$ cat config.mk
export PLATFORM = asap7
export DESIGN_NAME = gpa_fhdo_sequencer
export DESIGN_NICKNAME = d
export VERILOG_FILES = /design/src/rtl/gpa_fhdo_pkg.sv /design/src/rtl/gpa_fhdo_rr_pick.sv /design/src/rtl/gpa_fhdo_sequencer.sv
export SDC_FILE = /design/constraint.sdc
export NUM_CORES = 1
export LEC_CHECK = 0
export BUFFER_PORTS_ARGS = -buffer_cell BUFx4_ASAP7_75t_R
export CAP_MARGIN = 20
export CORE_MARGIN = 1
export CORE_UTILIZATION = 40
export CORNER = BC
export CTS_BUF_LIST = BUFx8_ASAP7_75t_R
export CTS_CLUSTER_DIAMETER = 40
export CTS_CLUSTER_SIZE = 25
export DETAILED_ROUTE_END_ITERATION = 16
export PLACE_DENSITY = 0.66
export SLEW_MARGIN = 20
export SYNTH_ARGS = -nofsm -noshare
export SYNTH_HDL_FRONTEND = slang
export SYNTH_SLANG_ARGS = --single-unit
$ cat constraint.sdc
# times in ps, capacitances in fF
create_clock -name clk -period 840 [get_ports clk]
set_clock_uncertainty 10 [all_clocks]
set_input_delay 84 -clock clk [delete_from_list [all_inputs] [get_ports clk]]
set_output_delay 84 -clock clk [all_outputs]
set_load 5 [all_outputs]
$ cat src/rtl/gpa_fhdo_pkg.sv
// Shared types, field positions and DAC word builder for the GPA-FHDO sequencer.
// The ADC readback option is enabled by defining GPA_FHDO_ADC_READBACK_EN.
package gpa_fhdo_pkg;

    typedef enum logic [2:0] {
        ST_IDLE      = 3'd0,
        ST_ISSUE     = 3'd1,
        ST_WAIT_BUSY = 3'd2,
        ST_WAIT_DONE = 3'd3,
        ST_ADC_ISSUE = 3'd4
    } state_e;

    localparam logic [3:0] DAC_ADDR_BASE = 4'b1000;
    localparam int         BCAST_BIT     = 24;
    localparam int         ADC_SEL_BIT   = 30;

    // {4'h0, DAC-n register address, value}; broadcast and ADC select stay clear
    function automatic logic [31:0] dac_word(input logic [1:0] ch, input logic [15:0] val);
        logic [31:0] w;
        w = {8'h00, 4'h0, DAC_ADDR_BASE | {2'b00, ch}, val};
        w[BCAST_BIT]   = 1'b0;
        w[ADC_SEL_BIT] = 1'b0;
        return w;
    endfunction

endpackage

$ cat src/rtl/gpa_fhdo_rr_pick.sv
// Combinational 4-way round-robin pick: lowest pending channel at or after rr_i, wrapping 3->0.
module gpa_fhdo_rr_pick
    import gpa_fhdo_pkg::*;
(
    input  logic [3:0] pending_i,
    input  logic [1:0] rr_i,
    output logic [1:0] ch_o,
    output logic       valid_o
);

    // rot[k] is the pending bit of the channel k steps after the pointer
    logic [3:0] rot;

    genvar gi;
    generate
        for (gi = 0; gi < 4; gi++) begin : g_rot
            assign rot[gi] = pending_i[rr_i + 2'(gi)];
        end
    endgenerate

    always_comb begin
        ch_o    = rr_i;
        valid_o = |pending_i;
        for (int k = 3; k >= 0; k--) begin
            if (rot[k]) begin
                ch_o = rr_i + 2'(k);
            end
        end
    end

endmodule

$ cat src/rtl/gpa_fhdo_sequencer.sv
// Latches 4-channel gradient updates and drains them one DAC word at a time to the SPI serialiser.
// Define GPA_FHDO_ADC_READBACK_EN to add an ADC readback word after each drained batch.
module gpa_fhdo_sequencer
    import gpa_fhdo_pkg::*;
#(
    parameter int          BUSY_TIMEOUT = 16,
    parameter logic [23:0] ADC_CMD      = 24'h0
) (
    input  logic        clk,
    input  logic        rst,
    input  logic        upd_i,
    input  logic [3:0]  upd_mask_i,
    input  logic [63:0] upd_data_i,
    output logic [31:0] iface_data_o,
    output logic        iface_valid_o,
    input  logic        iface_busy_i,
    output logic [3:0]  pending_o,
    output logic        busy_o,
    output logic [7:0]  overrun_o,
    output logic        timeout_o
`ifdef GPA_FHDO_ADC_READBACK_EN
    ,
    output logic        adc_done_o
`endif
);

    localparam int CNT_W = $clog2(BUSY_TIMEOUT + 1);

    state_e           state_q, state_d;
    logic [3:0]       pending_q, pending_d;
    logic [15:0]      value_q [4];
    logic [1:0]       rr_q, rr_d;
    logic [1:0]       sel_q, sel_d;
    logic [31:0]      data_q, data_d;
    logic [CNT_W-1:0] cnt_q, cnt_d;
    logic [7:0]       overrun_q, overrun_d;
    logic             timeout_q, timeout_d;

    logic [1:0]       pick_ch;
    logic             pick_valid;
    logic [3:0]       issue_mask;
    logic [3:0]       ovr_lanes;
    logic [2:0]       ovr_inc;
    logic [8:0]       ovr_sum;
    logic [31:0]      word_out;
    logic             valid_out;

`ifdef GPA_FHDO_ADC_READBACK_EN
    logic             dac_sent_q, dac_sent_d;
    logic             adc_xfer_q, adc_xfer_d;
    logic             adc_done_q, adc_done_d;
    logic [31:0]      adc_word;

    always_comb begin
        adc_word              = {8'h00, ADC_CMD};
        adc_word[ADC_SEL_BIT] = 1'b1;
    end
`endif

    gpa_fhdo_rr_pick u_pick (
        .pending_i (pending_q),
        .rr_i      (rr_q),
        .ch_o      (pick_ch),
        .valid_o   (pick_valid)
    );

    always_comb begin
        state_d    = state_q;
        rr_d       = rr_q;
        sel_d      = sel_q;
        cnt_d      = cnt_q;
        timeout_d  = timeout_q;
        valid_out  = 1'b0;
        word_out   = data_q;
        issue_mask = 4'b0000;
`ifdef GPA_FHDO_ADC_READBACK_EN
        dac_sent_d = dac_sent_q;
        adc_xfer_d = adc_xfer_q;
        adc_done_d = 1'b0;
`endif
        case (state_q)
            ST_IDLE: begin
                if (pick_valid) begin
                    sel_d   = pick_ch;
                    state_d = ST_ISSUE;
                end
            end
            ST_ISSUE: begin
                // Word is taken from the stored value before any same-cycle update lands
                valid_out         = 1'b1;
                word_out          = dac_word(sel_q, value_q[sel_q]);
                issue_mask[sel_q] = 1'b1;
                rr_d              = sel_q + 2'd1;
                cnt_d             = '0;
                state_d           = ST_WAIT_BUSY;
`ifdef GPA_FHDO_ADC_READBACK_EN
                dac_sent_d        = 1'b1;
`endif
            end
            ST_WAIT_BUSY: begin
                if (iface_busy_i) begin
                    state_d = ST_WAIT_DONE;
                end else if (cnt_q == CNT_W'(BUSY_TIMEOUT - 1)) begin
                    timeout_d  = 1'b1;
                    state_d    = ST_IDLE;
`ifdef GPA_FHDO_ADC_READBACK_EN
                    adc_xfer_d = 1'b0;
`endif
                end else begin
                    cnt_d = cnt_q + 1'b1;
                end
            end
            ST_WAIT_DONE: begin
                if (!iface_busy_i) begin
                    state_d = ST_IDLE;
`ifdef GPA_FHDO_ADC_READBACK_EN
                    if (adc_xfer_q) begin
                        adc_xfer_d = 1'b0;
                        adc_done_d = 1'b1;
                    end else if (pending_q == 4'b0000 && dac_sent_q) begin
                        state_d = ST_ADC_ISSUE;
                    end
`endif
                end
            end
`ifdef GPA_FHDO_ADC_READBACK_EN
            ST_ADC_ISSUE: begin
                valid_out  = 1'b1;
                word_out   = adc_word;
                dac_sent_d = 1'b0;
                adc_xfer_d = 1'b1;
                cnt_d      = '0;
                state_d    = ST_WAIT_BUSY;
            end
`endif
            default: begin
                state_d = ST_IDLE;
            end
        endcase
    end

    // A lane re-written while it is being issued simply re-pends; it is not an overrun
    always_comb begin
        pending_d = pending_q & ~issue_mask;
        ovr_lanes = 4'b0000;
        if (upd_i) begin
            pending_d = pending_d | upd_mask_i;
            ovr_lanes = upd_mask_i & pending_q & ~issue_mask;
        end
        ovr_inc   = {2'b00, ovr_lanes[0]} + {2'b00, ovr_lanes[1]}
                  + {2'b00, ovr_lanes[2]} + {2'b00, ovr_lanes[3]};
        ovr_sum   = {1'b0, overrun_q} + {6'b000000, ovr_inc};
        overrun_d = ovr_sum[8] ? 8'hFF : ovr_sum[7:0];
        data_d    = word_out;
    end

    always_ff @(posedge clk or posedge rst) begin
        if (rst) begin
            state_q   <= ST_IDLE;
            pending_q <= 4'b0000;
            rr_q      <= 2'd0;
            sel_q     <= 2'd0;
            data_q    <= 32'd0;
            cnt_q     <= '0;
            overrun_q <= 8'd0;
            timeout_q <= 1'b0;
        end else begin
            state_q   <= state_d;
            pending_q <= pending_d;
            rr_q      <= rr_d;
            sel_q     <= sel_d;
            data_q    <= data_d;
            cnt_q     <= cnt_d;
            overrun_q <= overrun_d;
            timeout_q <= timeout_d;
        end
    end

    always_ff @(posedge clk or posedge rst) begin
        if (rst) begin
            for (int n = 0; n < 4; n++) begin
                value_q[n] <= 16'd0;
            end
        end else if (upd_i) begin
            for (int n = 0; n < 4; n++) begin
                if (upd_mask_i[n]) begin
                    value_q[n] <= upd_data_i[16*n +: 16];
                end
            end
        end
    end

`ifdef GPA_FHDO_ADC_READBACK_EN
    always_ff @(posedge clk or posedge rst) begin
        if (rst) begin
            dac_sent_q <= 1'b0;
            adc_xfer_q <= 1'b0;
            adc_done_q <= 1'b0;
        end else begin
            dac_sent_q <= dac_sent_d;
            adc_xfer_q <= adc_xfer_d;
            adc_done_q <= adc_done_d;
        end
    end

    assign adc_done_o = adc_done_q;
`endif

    assign iface_data_o  = word_out;
    assign iface_valid_o = valid_out;
    assign pending_o     = pending_q;
    assign busy_o        = (state_q != ST_IDLE) || (pending_q != 4'b0000);
    assign overrun_o     = overrun_q;
    assign timeout_o     = timeout_q;

endmodule

==> metrics.log, run 1 <==
INFO  metric outcome = complete, no violations
INFO  metric clk-insertion-delay-late = about 46 ps
INFO  metric firstDrtPassIters = 4
INFO  metric clkSlewWorstSetupHoldPaths = about 11 ps
INFO  metric finalWirelength = 1676 um
INFO  metric synthDominantCellAreaShare = a little under three fifths
INFO  metric fin_crit = 492.6 ps
INFO  metric clockRootBuffer = BUFx8
INFO  metric drt-vias-per-instance = between 6 and 7
INFO  metric timing.critical_path.required = about 860 ps
INFO  metric reg2reg_depth = 11
INFO  metric fmax = slightly above 2000 MHz
INFO  metric remaining_drc_errors = 0
INFO  metric hold_removal_path_class = reg -> reg
INFO  metric avgSynthCellArea = roughly 0.17 um^2
INFO  metric clk_path_buf_depth = 2
INFO  metric timing.final.crit_share = approximately three fifths
INFO  metric ys_ff_latch = 120
INFO  metric drive_above_1_share = roughly 37%
INFO  metric mappedNetlistArea = approximately 82 um^2
INFO  metric postLayoutCoreUtil = about 52%
INFO  metric compound_cell_area_share_of_the_yosys_netlist = between 20% and 30%
INFO  metric areaGrowthSynthToFinish = 27.31%
INFO  metric max_cap_violations = 0
INFO  metric routed-via-count = between 5000 and 6000
INFO  metric slew_viols_final = 0
INFO  metric io-pin-count = about 120
INFO  metric die_height = between 15 and 20 um
INFO  metric ys_seq_area_share = 55.73%
INFO  metric dp.cells = around 800
INFO  metric syn_inst = slightly below 500
INFO  metric port-buffer-count = about 120
INFO  metric gp_routability_congestion = between 0.5 and 0.6
INFO  metric fp-row-count = 52
INFO  metric finalSetupTns = 0 ps
INFO  metric vdd_ir_drop_max = roughly 2.2 mV
INFO  metric hold-path-cell-count = 1
INFO  metric numClockSinks = 120
INFO  metric grt_remaining_overflow = 0
INFO  metric leakage = approximately 0.053 uW
INFO  metric hold_viol_final = 0
INFO  metric setup_repair_after_global_routing_missed_its_margin = false
INFO  metric synth.distinct_cells = 37
INFO  metric netlist.top_cell.by_area = DFFASRHQNx1
INFO  metric synth_comb_area_leader = compound AO/OA/AOI/OAI gates
INFO  metric power_density_cells = around 8500 mW/mm^2
INFO  metric cts-htree-levels = 4
INFO  metric tritoncts.num_buffers = 17
INFO  metric synth_top_cells_by_area = DFFASRHQNx1 56%, NAND2x1 9.6%, OA21x2 9.0%
INFO  metric asyncSetResetFlopFracSynth = 100.0%
INFO  metric total_die_area = roughly 270 um^2
INFO  metric die_w = around 16 um
INFO  metric finalSetupViolations = 0
INFO  metric cp-end-kind = flop
INFO  metric clock_tree_from_tritoncts = done
INFO  metric antennaDiodeCount = 0
INFO  metric yosys_most_used_dff = DFFASRHQNx1
INFO  metric largest_net_degree_at_the_start_of_global_routing = about 70
INFO  metric tightestPinTransition = between 150 and 200 ps
INFO  metric synthAdderAreaFrac = 0.7503%
INFO  metric grt_pass1_wl = about 2700 um
INFO  metric p_total = 879.3 uW
INFO  metric place_hpwl = about 1300 um
INFO  metric synth_simple_gate_area_share = between 10% and 20%
INFO  metric synth_xor_area_share = 0.1965%
INFO  metric yosys_warnings = 1
INFO  metric worstPathArrival = slightly above 500 ps
INFO  metric largest_fanout_on_the_critical_path = 27
INFO  metric startpoint_type = flop
INFO  metric grt_util_all_layers = around 8.0%
INFO  metric avgRoutedWirePerCell = between 1.5 and 2 um
INFO  metric layout.nets = 800
INFO  metric cts.repair_timing.setup_buffer_count = 0
INFO  metric layout.cells.most_common_list = 120 x DFFASRHQNx1, 120 x TIEHIx1, 118 x BUFx4
INFO  metric timing.setup.critical_path_class = reg -> reg
INFO  metric dr.first_iter.drc_count = between 100 and 150
INFO  metric post_cts_hold_buffer_count = 0
INFO  metric core_area = around 200 um^2
INFO  metric vias_in_the_first_global_route = 5105
INFO  metric floorplan.initialDensity = between 40% and 50%
INFO  metric max_transition_margin = a little under two fifths
INFO  metric post_cts.resized_instances = 0
INFO  metric finalNonFillerCells = 840
INFO  metric postRouteAntennaNets = 0
-- layer usage --
layer	GRT usage, %	wire (um)
M7	0	0
M6	0	0
M5	2.595	66
M4	3.125	154
M3	15.54	829
M2	18.04	625
-- path summary, 6_finish.rpt --
path                                              from                      end  slack, ps
min in group asynchronous                          rst     data_q[23]$_DFF_PP0_         54
worst min register to register    data_q[19]$_DFF_PP0_     data_q[19]$_DFF_PP0_         26
worst max-delay path            state_q[1]$_DFFE_PP0P_   overrun_o[7]$_DFF_PP0_        347
max in group asynchronous                          rst  value_q[62]$_DFFE_PP0P_        647
worst min-delay path              data_q[19]$_DFF_PP0_     data_q[19]$_DFF_PP0_         26
worst max register to register  state_q[1]$_DFFE_PP0P_   overrun_o[7]$_DFF_PP0_        347
-- cell families after synthesis --
logic type	Yosys count
AOI/OAI and AO/OA	149
buffers and inverters	57
other	1
DFF	120
xor gates and xnor gates	1
and+or+nand+nor	161
adders and majority gates	3
-- critical path: stages (launching register included) --
cell         delay [ps]
DFFASRHQNx1          73
NAND2x1             106
INVx2                75
AO21x1               35
OR2x2                20
FAx1                 28
INVx1                15
FAx1                 27
INVx1                10
OR4x1                32
OR3x1                26
NAND2x1               9
-- power by group --
part	internal, uW	switching, uW
Combinational	175	199
Clock	111	81.4
Sequential	255	56.8
Total	542	337
-- through the flow --
step | hold WS, ps | worst slack [ps] | area, um^2
after floorplan | 29.33 | 465.3 | 86.82
after global placement | 26.55 | 363.6 | 99.76
after detailed placement | 25.38 | 354.9 | 99.76
after CTS | 25.87 | 352.9 | 103.9
after global routing | 27.99 | 328.1 | 103.9
final | 25.95 | 347.4 | 103.9
-- sequential cells by signal, indices dropped and copies added (netlist names) --
register / cells
pending_o: 4
overrun_o: 8
data_q: 32
sel_q: 2
timeout_o: 1
state_q: 2
value_q: 64
rr_q: 2
cnt_q: 5
-- area by class of cell --
type,count,area [um^2]
tie,120,5.249
timing repair buffer,123,12.48
multi-input combinational,314,32.13
inverter,29,1.371
clock buffer,20,3.499
sequential,120,45.49
fill,970,96.24
clock inverter,10,0.6561
tap,104,3.033
-- Yosys cell counts (2+ instances only) --
master and n:
OR4x1 5, OAI21x1 9, AO22x1 2, AND3x1 7
AOI21x1 19, FAx1 3, INVx1 26, AND4x1 2
NOR2x1 17, NOR3x1 2, BUFx3 2, OA21x2 72
AOI22x1 13, BUFx6f 3, INVx2 2, AO21x1 11
BUFx2 21, DFFASRHQNx1 120, AO32x1 2, OR2x2 7
OA211x2 14, AO222x2 2, OR3x1 7, AOI221x1 2
AND2x2 21, NAND2x1 90
No activity file was read; power rests on OpenSTA's default activity.
==> run 2: changes to the inputs <==
clock period = 460 ps   (was 840 ps; I/O delays follow)
==> run 2 against run 1 <==
- flip-flop and latch count unchanged
- cell count up 0.95%
- sequential share of layout area down 0.41 points
- setup slack worse by 260 ps
- critical endpoint unchanged
- via count up 2.3%
- global-route usage up 0.38 points
- critical path type unchanged
==> metrics.log, run 2 (synthesized netlist as in run 1, its figures left out) <==
INFO  metric floorplan.initialDensity = 40.78% (unchanged)
INFO  metric layout.cells.most_common_list = 120 x DFFASRHQNx1, 120 x TIEHIx1, 118 x BUFx4
INFO  metric worstPathArrival = 392 ps (-121 ps)
INFO  metric clk_path_buf_depth = 2 (unchanged)
INFO  metric crit_path_max_incr_delay = 56 ps (-49 ps)
INFO  metric place_hpwl = 1357 um (+5.0%)
INFO  metric grt_remaining_overflow = 0 (unchanged)
INFO  metric critical_path_cell_list = INVx4 -> AND3x1 -> AND2x2 -> OR3x1 -> FAx1 -> INVx1 -> FAx1 -> INVx1 -> FAx1 -> INVx1 -> OR4x1 -> OR3x1 -> NAND2x1
INFO  metric grt_pass1_wl = 2765 um (+3.9%)
INFO  metric reg_with_most_ffs = value_q
INFO  metric num-fill-cells = 1000 (+3.1%)
INFO  metric layout.nets = 807 (+0.88%)
INFO  metric startpoint_type = flop
INFO  metric finalNonFillerCells = 848 (+0.95%)
INFO  metric avgRoutedWirePerCell = 2.086 um (+4.6%)
INFO  metric clkSlewWorstSetupHoldPaths = 11 ps (about the same)
INFO  metric postRouteAntennaNets = 0 (unchanged)
INFO  metric total_die_area = 265.2 um^2 (unchanged)
INFO  metric hold_viol_final = 0 (unchanged)
INFO  metric finalSetupTns = 0 ps (unchanged)
INFO  metric postLayoutCoreUtil = 52.41% (+0.50 points)
INFO  metric dr.first_iter.drc_count = 154 (+18%)
INFO  metric max_transition_margin = 69.35% (+31 points)
INFO  metric tritoncts.num_buffers = 17 (unchanged)
INFO  metric hold_removal_path_class = in -> async
INFO  metric firstDrtPassIters = 4 (unchanged)
INFO  metric setup_ws = 89.50 ps (-257.9 ps)
INFO  metric port-buffer-count = 118 (unchanged)
INFO  metric timing.final.crit_share = 80.54% (+22 points)
INFO  metric gp_routability_congestion = 0.5715 (-0.49%)
INFO  metric slew_viols_final = 0 (unchanged)
INFO  metric cts.repair_timing.setup_buffer_count = 0 (unchanged)
INFO  metric gr-usage-m3 = 16.76% (+1.2 points)
INFO  metric tightestPinTransition = 98.08 ps (-100.7 ps)
INFO  metric vias_in_the_first_global_route = 5305 (+3.9%)
INFO  metric clk-insertion-delay-late = 48 ps (about the same)
INFO  metric cp-end-kind = flop
INFO  metric largest_fanout_on_the_critical_path = 9 (-67%)
INFO  metric clock_tree_from_tritoncts = done
INFO  metric drt-vias-per-instance = 6.480 (+1.4%)
INFO  metric max_cap_violations = 0 (unchanged)
INFO  metric power_density_cells = 15330 mW/mm^2 (+81%)
INFO  metric timing.critical_path.required = 481 ps (-379 ps)
INFO  metric cp_slowest_cell = DFFASRHQNx1
INFO  metric areaGrowthSynthToFinish = 28.53%
INFO  metric m2_usage = 18.46% (+0.42 points)
INFO  metric vdd_ir_drop_max = 4.211 mV (+96%)
INFO  metric setup_repair_after_global_routing_missed_its_margin = false
INFO  metric groute.layer.m4.usage = 3.006% (-0.12 points)
INFO  metric core_area = 200.2 um^2 (unchanged)
INFO  metric fmax = 2699 MHz (+33%)
INFO  metric post_cts_hold_buffer_count = 0 (unchanged)
INFO  metric drive_above_1_share = 37.77% (+0.40 points)
INFO  metric multi_input_comb_area = 32.13 um^2 (unchanged)
INFO  metric timing.setup.critical_path_class = reg -> reg
INFO  metric antennaDiodeCount = 0 (unchanged)
INFO  metric pre_cts_slack = 91.55 ps (-263.4 ps)
INFO  metric dp.cells = 817 (+0.86%)
INFO  metric finalSetupViolations = 0 (unchanged)
INFO  metric grt_util_all_layers = 8.368% (+0.38 points)
INFO  metric finalWirelength = 1769 um (+5.5%)
INFO  metric io-pin-count = 119 (unchanged)
INFO  metric layout.area.seq = 45.49 um^2 (unchanged)
INFO  metric largest_net_degree_at_the_start_of_global_routing = 45 (-34%)
INFO  metric remaining_drc_errors = 0 (unchanged)
INFO  metric fin_crit = 370.5 ps (-122.1 ps)
INFO  metric die_height = 16.28 um (unchanged)
INFO  metric routed-via-count = 5495 (+2.3%)
INFO  metric numClockSinks = 120 (unchanged)
INFO  metric cts-htree-levels = 4 (unchanged)
INFO  metric clockRootBuffer = BUFx8
INFO  metric largest_register_ffs = 64 (unchanged)
INFO  metric grt_most_used_layer = M2
INFO  metric post_cts.resized_instances = 0 (unchanged)
INFO  metric leakage = 0.05380 uW (+1.8%)
INFO  metric fp-row-count = 52 (unchanged)
INFO  metric outcome = complete, no violations
INFO  metric die_w = 16.28 um (unchanged)
-- run 2: per-layer routing --
layer	routed length, um	vias up
M1	-	2014
M2	628	3090
M3	896	317
M4	177	74
M5	67	0
M6	0	0
M7	0	-
-- run 2: worst paths after layout --
| check | start | cells after the start | slack [ps] | end |
|---|---|---|---|---|
| worst min-delay path | rst | 2 | 2 | data_q[21]$_DFF_PP0_ |
| worst min register to register | data_q[19]$_DFF_PP0_ | 1 | 26 | data_q[19]$_DFF_PP0_ |
| worst max register to register | state_q[0]$_DFFE_PP0P_ | 13 | 90 | overrun_o[7]$_DFF_PP0_ |
| max in group asynchronous | rst | 4 | 353 | value_q[45]$_DFFE_PP0P_ |
| min in group clk | upd_data_i[27] | 2 | 7 | value_q[43]$_DFFE_PP0P_ |
| worst max-delay path | state_q[0]$_DFFE_PP0P_ | 13 | 90 | overrun_o[7]$_DFF_PP0_ |
-- run 2: cell type report --
type / instances / share of cell area [%]
inverters: 29 / 1.306
tie cells: 120 / 5.003
repair buffers: 130 / 12.93
flip-flops and latches: 120 / 43.36
clock buffers: 19 / 3.169
well taps: 104 / 2.891
clock inverters: 12 / 0.7088
multi-input cells: 314 / 30.63
-- run 2: stage by stage --
step | instance area (um^2) | total power [uW] | hold slack [ps]
finish | 104.9 | 1608 | 2.065
global route | 104.9 | 1661 | 0.06721
global placement | 100.2 | 1261 | 25.52
detailed placement | 100.8 | 1269 | 25.46
floorplan | 86.82 | 1104 | 29.33
CTS | 104.9 | 1617 | 0.5526
-- run 2: power breakdown --
group	switching, uW	internal (uW)
logic	383	324
registers	88.3	466
clock network	152	195
total	623	985
-- run 2: critical path, delay by kind of cell (launching register included) --
family	cells	cell delay, ps
buf+inv	4	57
fa+ha+maj	3	99
simple gates	6	132
flops	1	56
==> run 3: changes to the inputs <==
clock period = 355 ps   (was 460 ps; I/O delays follow)
==> run 3 against run 2 <==
- sequential power rose by 28%
- setup slack got worse by 79 ps
- routed wire length rose by 1.7%
- worst hold slack improved by 0.90 ps
- total power rose by 34%
- cell count rose by 8.6%
- critical path depth fell by 2
- highest routed layer unchanged
==> metrics.log, run 3 (synthesized netlist as in run 1, its figures left out) <==
INFO  metric outcome = complete, no violations
INFO  metric gp_routability_congestion = 0.5469 (-4.3%)
INFO  metric clk-insertion-delay-late = 46 ps (about the same)
INFO  metric finalSetupViolations = 0 (unchanged)
INFO  metric timing.critical_path.required = 377 ps (-104 ps)
INFO  metric grt_remaining_overflow = 0 (unchanged)
INFO  metric timing.rr.end = overrun_o[5]$_DFF_PP0_
INFO  metric vdd_ir_drop_max = 5.891 mV (+40%)
INFO  metric dp.cells = 823 (+0.73%)
INFO  metric postRouteAntennaNets = 0 (unchanged)
INFO  metric leakage = 0.05710 uW (+6.1%)
INFO  metric cts-htree-levels = 4 (unchanged)
INFO  metric fin_crit = 344.2 ps (-26.28 ps)
INFO  metric finalWirelength = 1799 um (+1.7%)
INFO  metric startpoint_type = flop
INFO  metric remaining_drc_errors = 0 (unchanged)
INFO  metric avgRoutedWirePerCell = 1.953 um (-6.4%)
INFO  metric max_transition_margin = 59.80% (-9.6 points)
INFO  metric cp_slowest_cell = DFFASRHQNx1
INFO  metric routed-via-count = 5876 (+6.9%)
INFO  metric tritoncts.num_buffers = 17 (unchanged)
INFO  metric cpLargestDelayFamily = simple AND/OR/NAND/NOR gates
INFO  metric routed_length_on_m2 = 665 um (+5.9%)
INFO  metric reg_with_most_ffs = value_q
INFO  metric layout.cells.most_common_list = 120 x DFFASRHQNx1, 120 x TIEHIx1, 118 x BUFx4
INFO  metric rrSetupSlack = 11 ps (-79 ps)
INFO  metric clkSlewWorstSetupHoldPaths = 11 ps (about the same)
INFO  metric clk_path_buf_depth = 2 (unchanged)
INFO  metric drive_above_1_share = 43.57% (+5.8 points)
INFO  metric fin_area = 110.3 um^2 (+5.1%)
INFO  metric m4_length = 178 um (+0.56%)
INFO  metric critical_path.reg2reg.startpoint = sel_q[1]$_DFFE_PP0P_
INFO  metric dr_wl_m3 = 898 um (+0.22%)
INFO  metric fin_hold_ws = 2.969 ps (+0.9044 ps)
INFO  metric floorplan.initialDensity = 40.78% (unchanged)
INFO  metric drt-vias-per-instance = 6.380 (-1.5%)
INFO  metric tightestPinTransition = 128.6 ps (+30.56 ps)
INFO  metric grt_pass1_wl = 2875 um (+4.0%)
INFO  metric slew_viols_final = 0 (unchanged)
INFO  metric finalSetupTns = 0 ps (unchanged)
INFO  metric min_to = state_q[0]$_DFFE_PP0P_
INFO  metric areaGrowthSynthToFinish = 35.10%
INFO  metric core_area = 200.2 um^2 (unchanged)
INFO  metric finalNonFillerCells = 921 (+8.6%)
INFO  metric critical_path_cell_list = AND2x4 -> AND3x1 -> OR3x1 -> FAx1 -> INVx1 -> FAx1 -> INVx1 -> FAx1 -> AND5x1 -> OR5x1 -> OA21x2
INFO  metric cp-end-kind = flop
INFO  metric place_area = 101.0 um^2 (+0.13%)
INFO  metric vias_in_the_first_global_route = 5722 (+7.9%)
INFO  metric place_hpwl = 1328 um (-2.1%)
INFO  metric largest_register_ffs = 64 (unchanged)
INFO  metric hold-path-cell-count = 3
INFO  metric hold_path.startpoint = iface_busy_i
INFO  metric clock_tree_from_tritoncts = done
INFO  metric clockRootBuffer = BUFx8
INFO  metric setup_ws = 10.78 ps (-78.72 ps)
INFO  metric critical_path.n_buffers_inverters = 2 (-2)
INFO  metric io-pin-count = 119 (unchanged)
INFO  metric dr.first_iter.drc_count = 124 (-19%)
INFO  metric largest_fanout_on_the_critical_path = 5 (-4)
INFO  metric firstDrtPassIters = 2 (-2)
INFO  metric largest_net_degree_at_the_start_of_global_routing = 57 (+27%)
INFO  metric timing.setup.critical_path_class = reg -> reg
INFO  metric timing.final.crit_share = 96.96% (+16 points)
INFO  metric critical_path_cell_count = 11 (-2)
INFO  metric worstPathArrival = 366 ps (-26 ps)
INFO  metric fp-row-count = 52 (unchanged)
INFO  metric reg2reg_depth = 11 (-2)
INFO  metric pre_cts_slack = 10.69 ps (-80.86 ps)
INFO  metric grt_util_all_layers = 8.578% (+0.21 points)
INFO  metric layout.nets = 880 (+9.0%)
INFO  metric hold_removal_path_class = in -> reg
INFO  metric die_w = 16.28 um (unchanged)
INFO  metric power_density_cells = 19570 mW/mm^2 (+28%)
INFO  metric fmax = 2905 MHz (+7.6%)
INFO  metric crit_path_max_incr_delay = 53 ps (-3 ps)
INFO  metric total_die_area = 265.2 um^2 (unchanged)
INFO  metric die_height = 16.28 um (unchanged)
INFO  metric antennaDiodeCount = 0 (unchanged)
INFO  metric max_cap_violations = 0 (unchanged)
INFO  metric port-buffer-count = 118 (unchanged)
INFO  metric worst_path_most_repeated_cell = FAx1
INFO  metric hold_viol_final = 0 (unchanged)
INFO  metric numClockSinks = 120 (unchanged)
==> run 3: worst min-delay path: stages <==
cell     delay [ps]
BUFx4            17
INVx1             9
OAI21x1           8
==> run 3: area by class of cell <==
type / instances / area, um^2
Clock buffer: 21 / 3.674
Clock inverter: 10 / 0.6415
Fill cell: 994 / 89.89
Inverter: 29 / 1.371
Multi-Input combinational cell: 314 / 32.15
Sequential cell: 120 / 45.49
Tap cell: 104 / 3.033
Tie cell: 120 / 5.249
Timing Repair Buffer: 203 / 18.66
==> run 3: worst max path at each step <==
stage / slack, ps / to / from
after global placement: 15 / overrun_o[7]$_DFF_PP0_ / state_q[0]$_DFFE_PP0P_
after detailed placement: 11 / overrun_o[7]$_DFF_PP0_ / state_q[0]$_DFFE_PP0P_
after global routing: -0.3 / overrun_o[7]$_DFF_PP0_ / sel_q[1]$_DFFE_PP0P_
final: 11 / overrun_o[5]$_DFF_PP0_ / sel_q[1]$_DFFE_PP0P_
after floorplan: 0.06 / overrun_o[7]$_DFF_PP0_ / state_q[0]$_DFFE_PP0P_
after CTS: 8 / overrun_o[7]$_DFF_PP0_ / state_q[0]$_DFFE_PP0P_
==> run 3: timing repair <==
| item | in CTS | in global routing |
|---|---|---|
| resized for setup | 0 | 2 |
| setup buffers | 0 | 3 |
| endpoints found under the hold margin | 64 | 0 |
| hold buffers | 64 | 0 |
| endpoints found under the setup margin | 0 | 3 |
==> run 3: metrics by stage <==
step | utilization [%] | power, uW
floorplan | - | 1433
global placement | 50.44 | 1659
detailed placement | 50.44 | 1668
CTS | 54.93 | 2157
global route | 55.09 | 2230
finish | 55.09 | 2158
==> run 3: power by group <==
| group | switching [uW] | leakage (uW) | total (uW) | internal (uW) |
|---|---|---|---|---|
| Combinational | 515 | 0.0391 | 973 | 458 |
| Clock | 198 | 0.00359 | 474 | 276 |
| Sequential | 108 | 0.0144 | 711 | 604 |
==> run 3: metal layers <==
| layer | vias to the layer above | part of all wire (%) | GRT usage (%) |
|---|---|---|---|
| M7 | - | 0 | 0 |
| M6 | 0 | 0 | 0 |
| M5 | 0 | 3.2 | 2.472 |
| M4 | 70 | 9.9 | 3.095 |
| M3 | 351 | 50 | 17.03 |
| M2 | 3295 | 37 | 19.46 |
| M1 | 2160 | - | - |
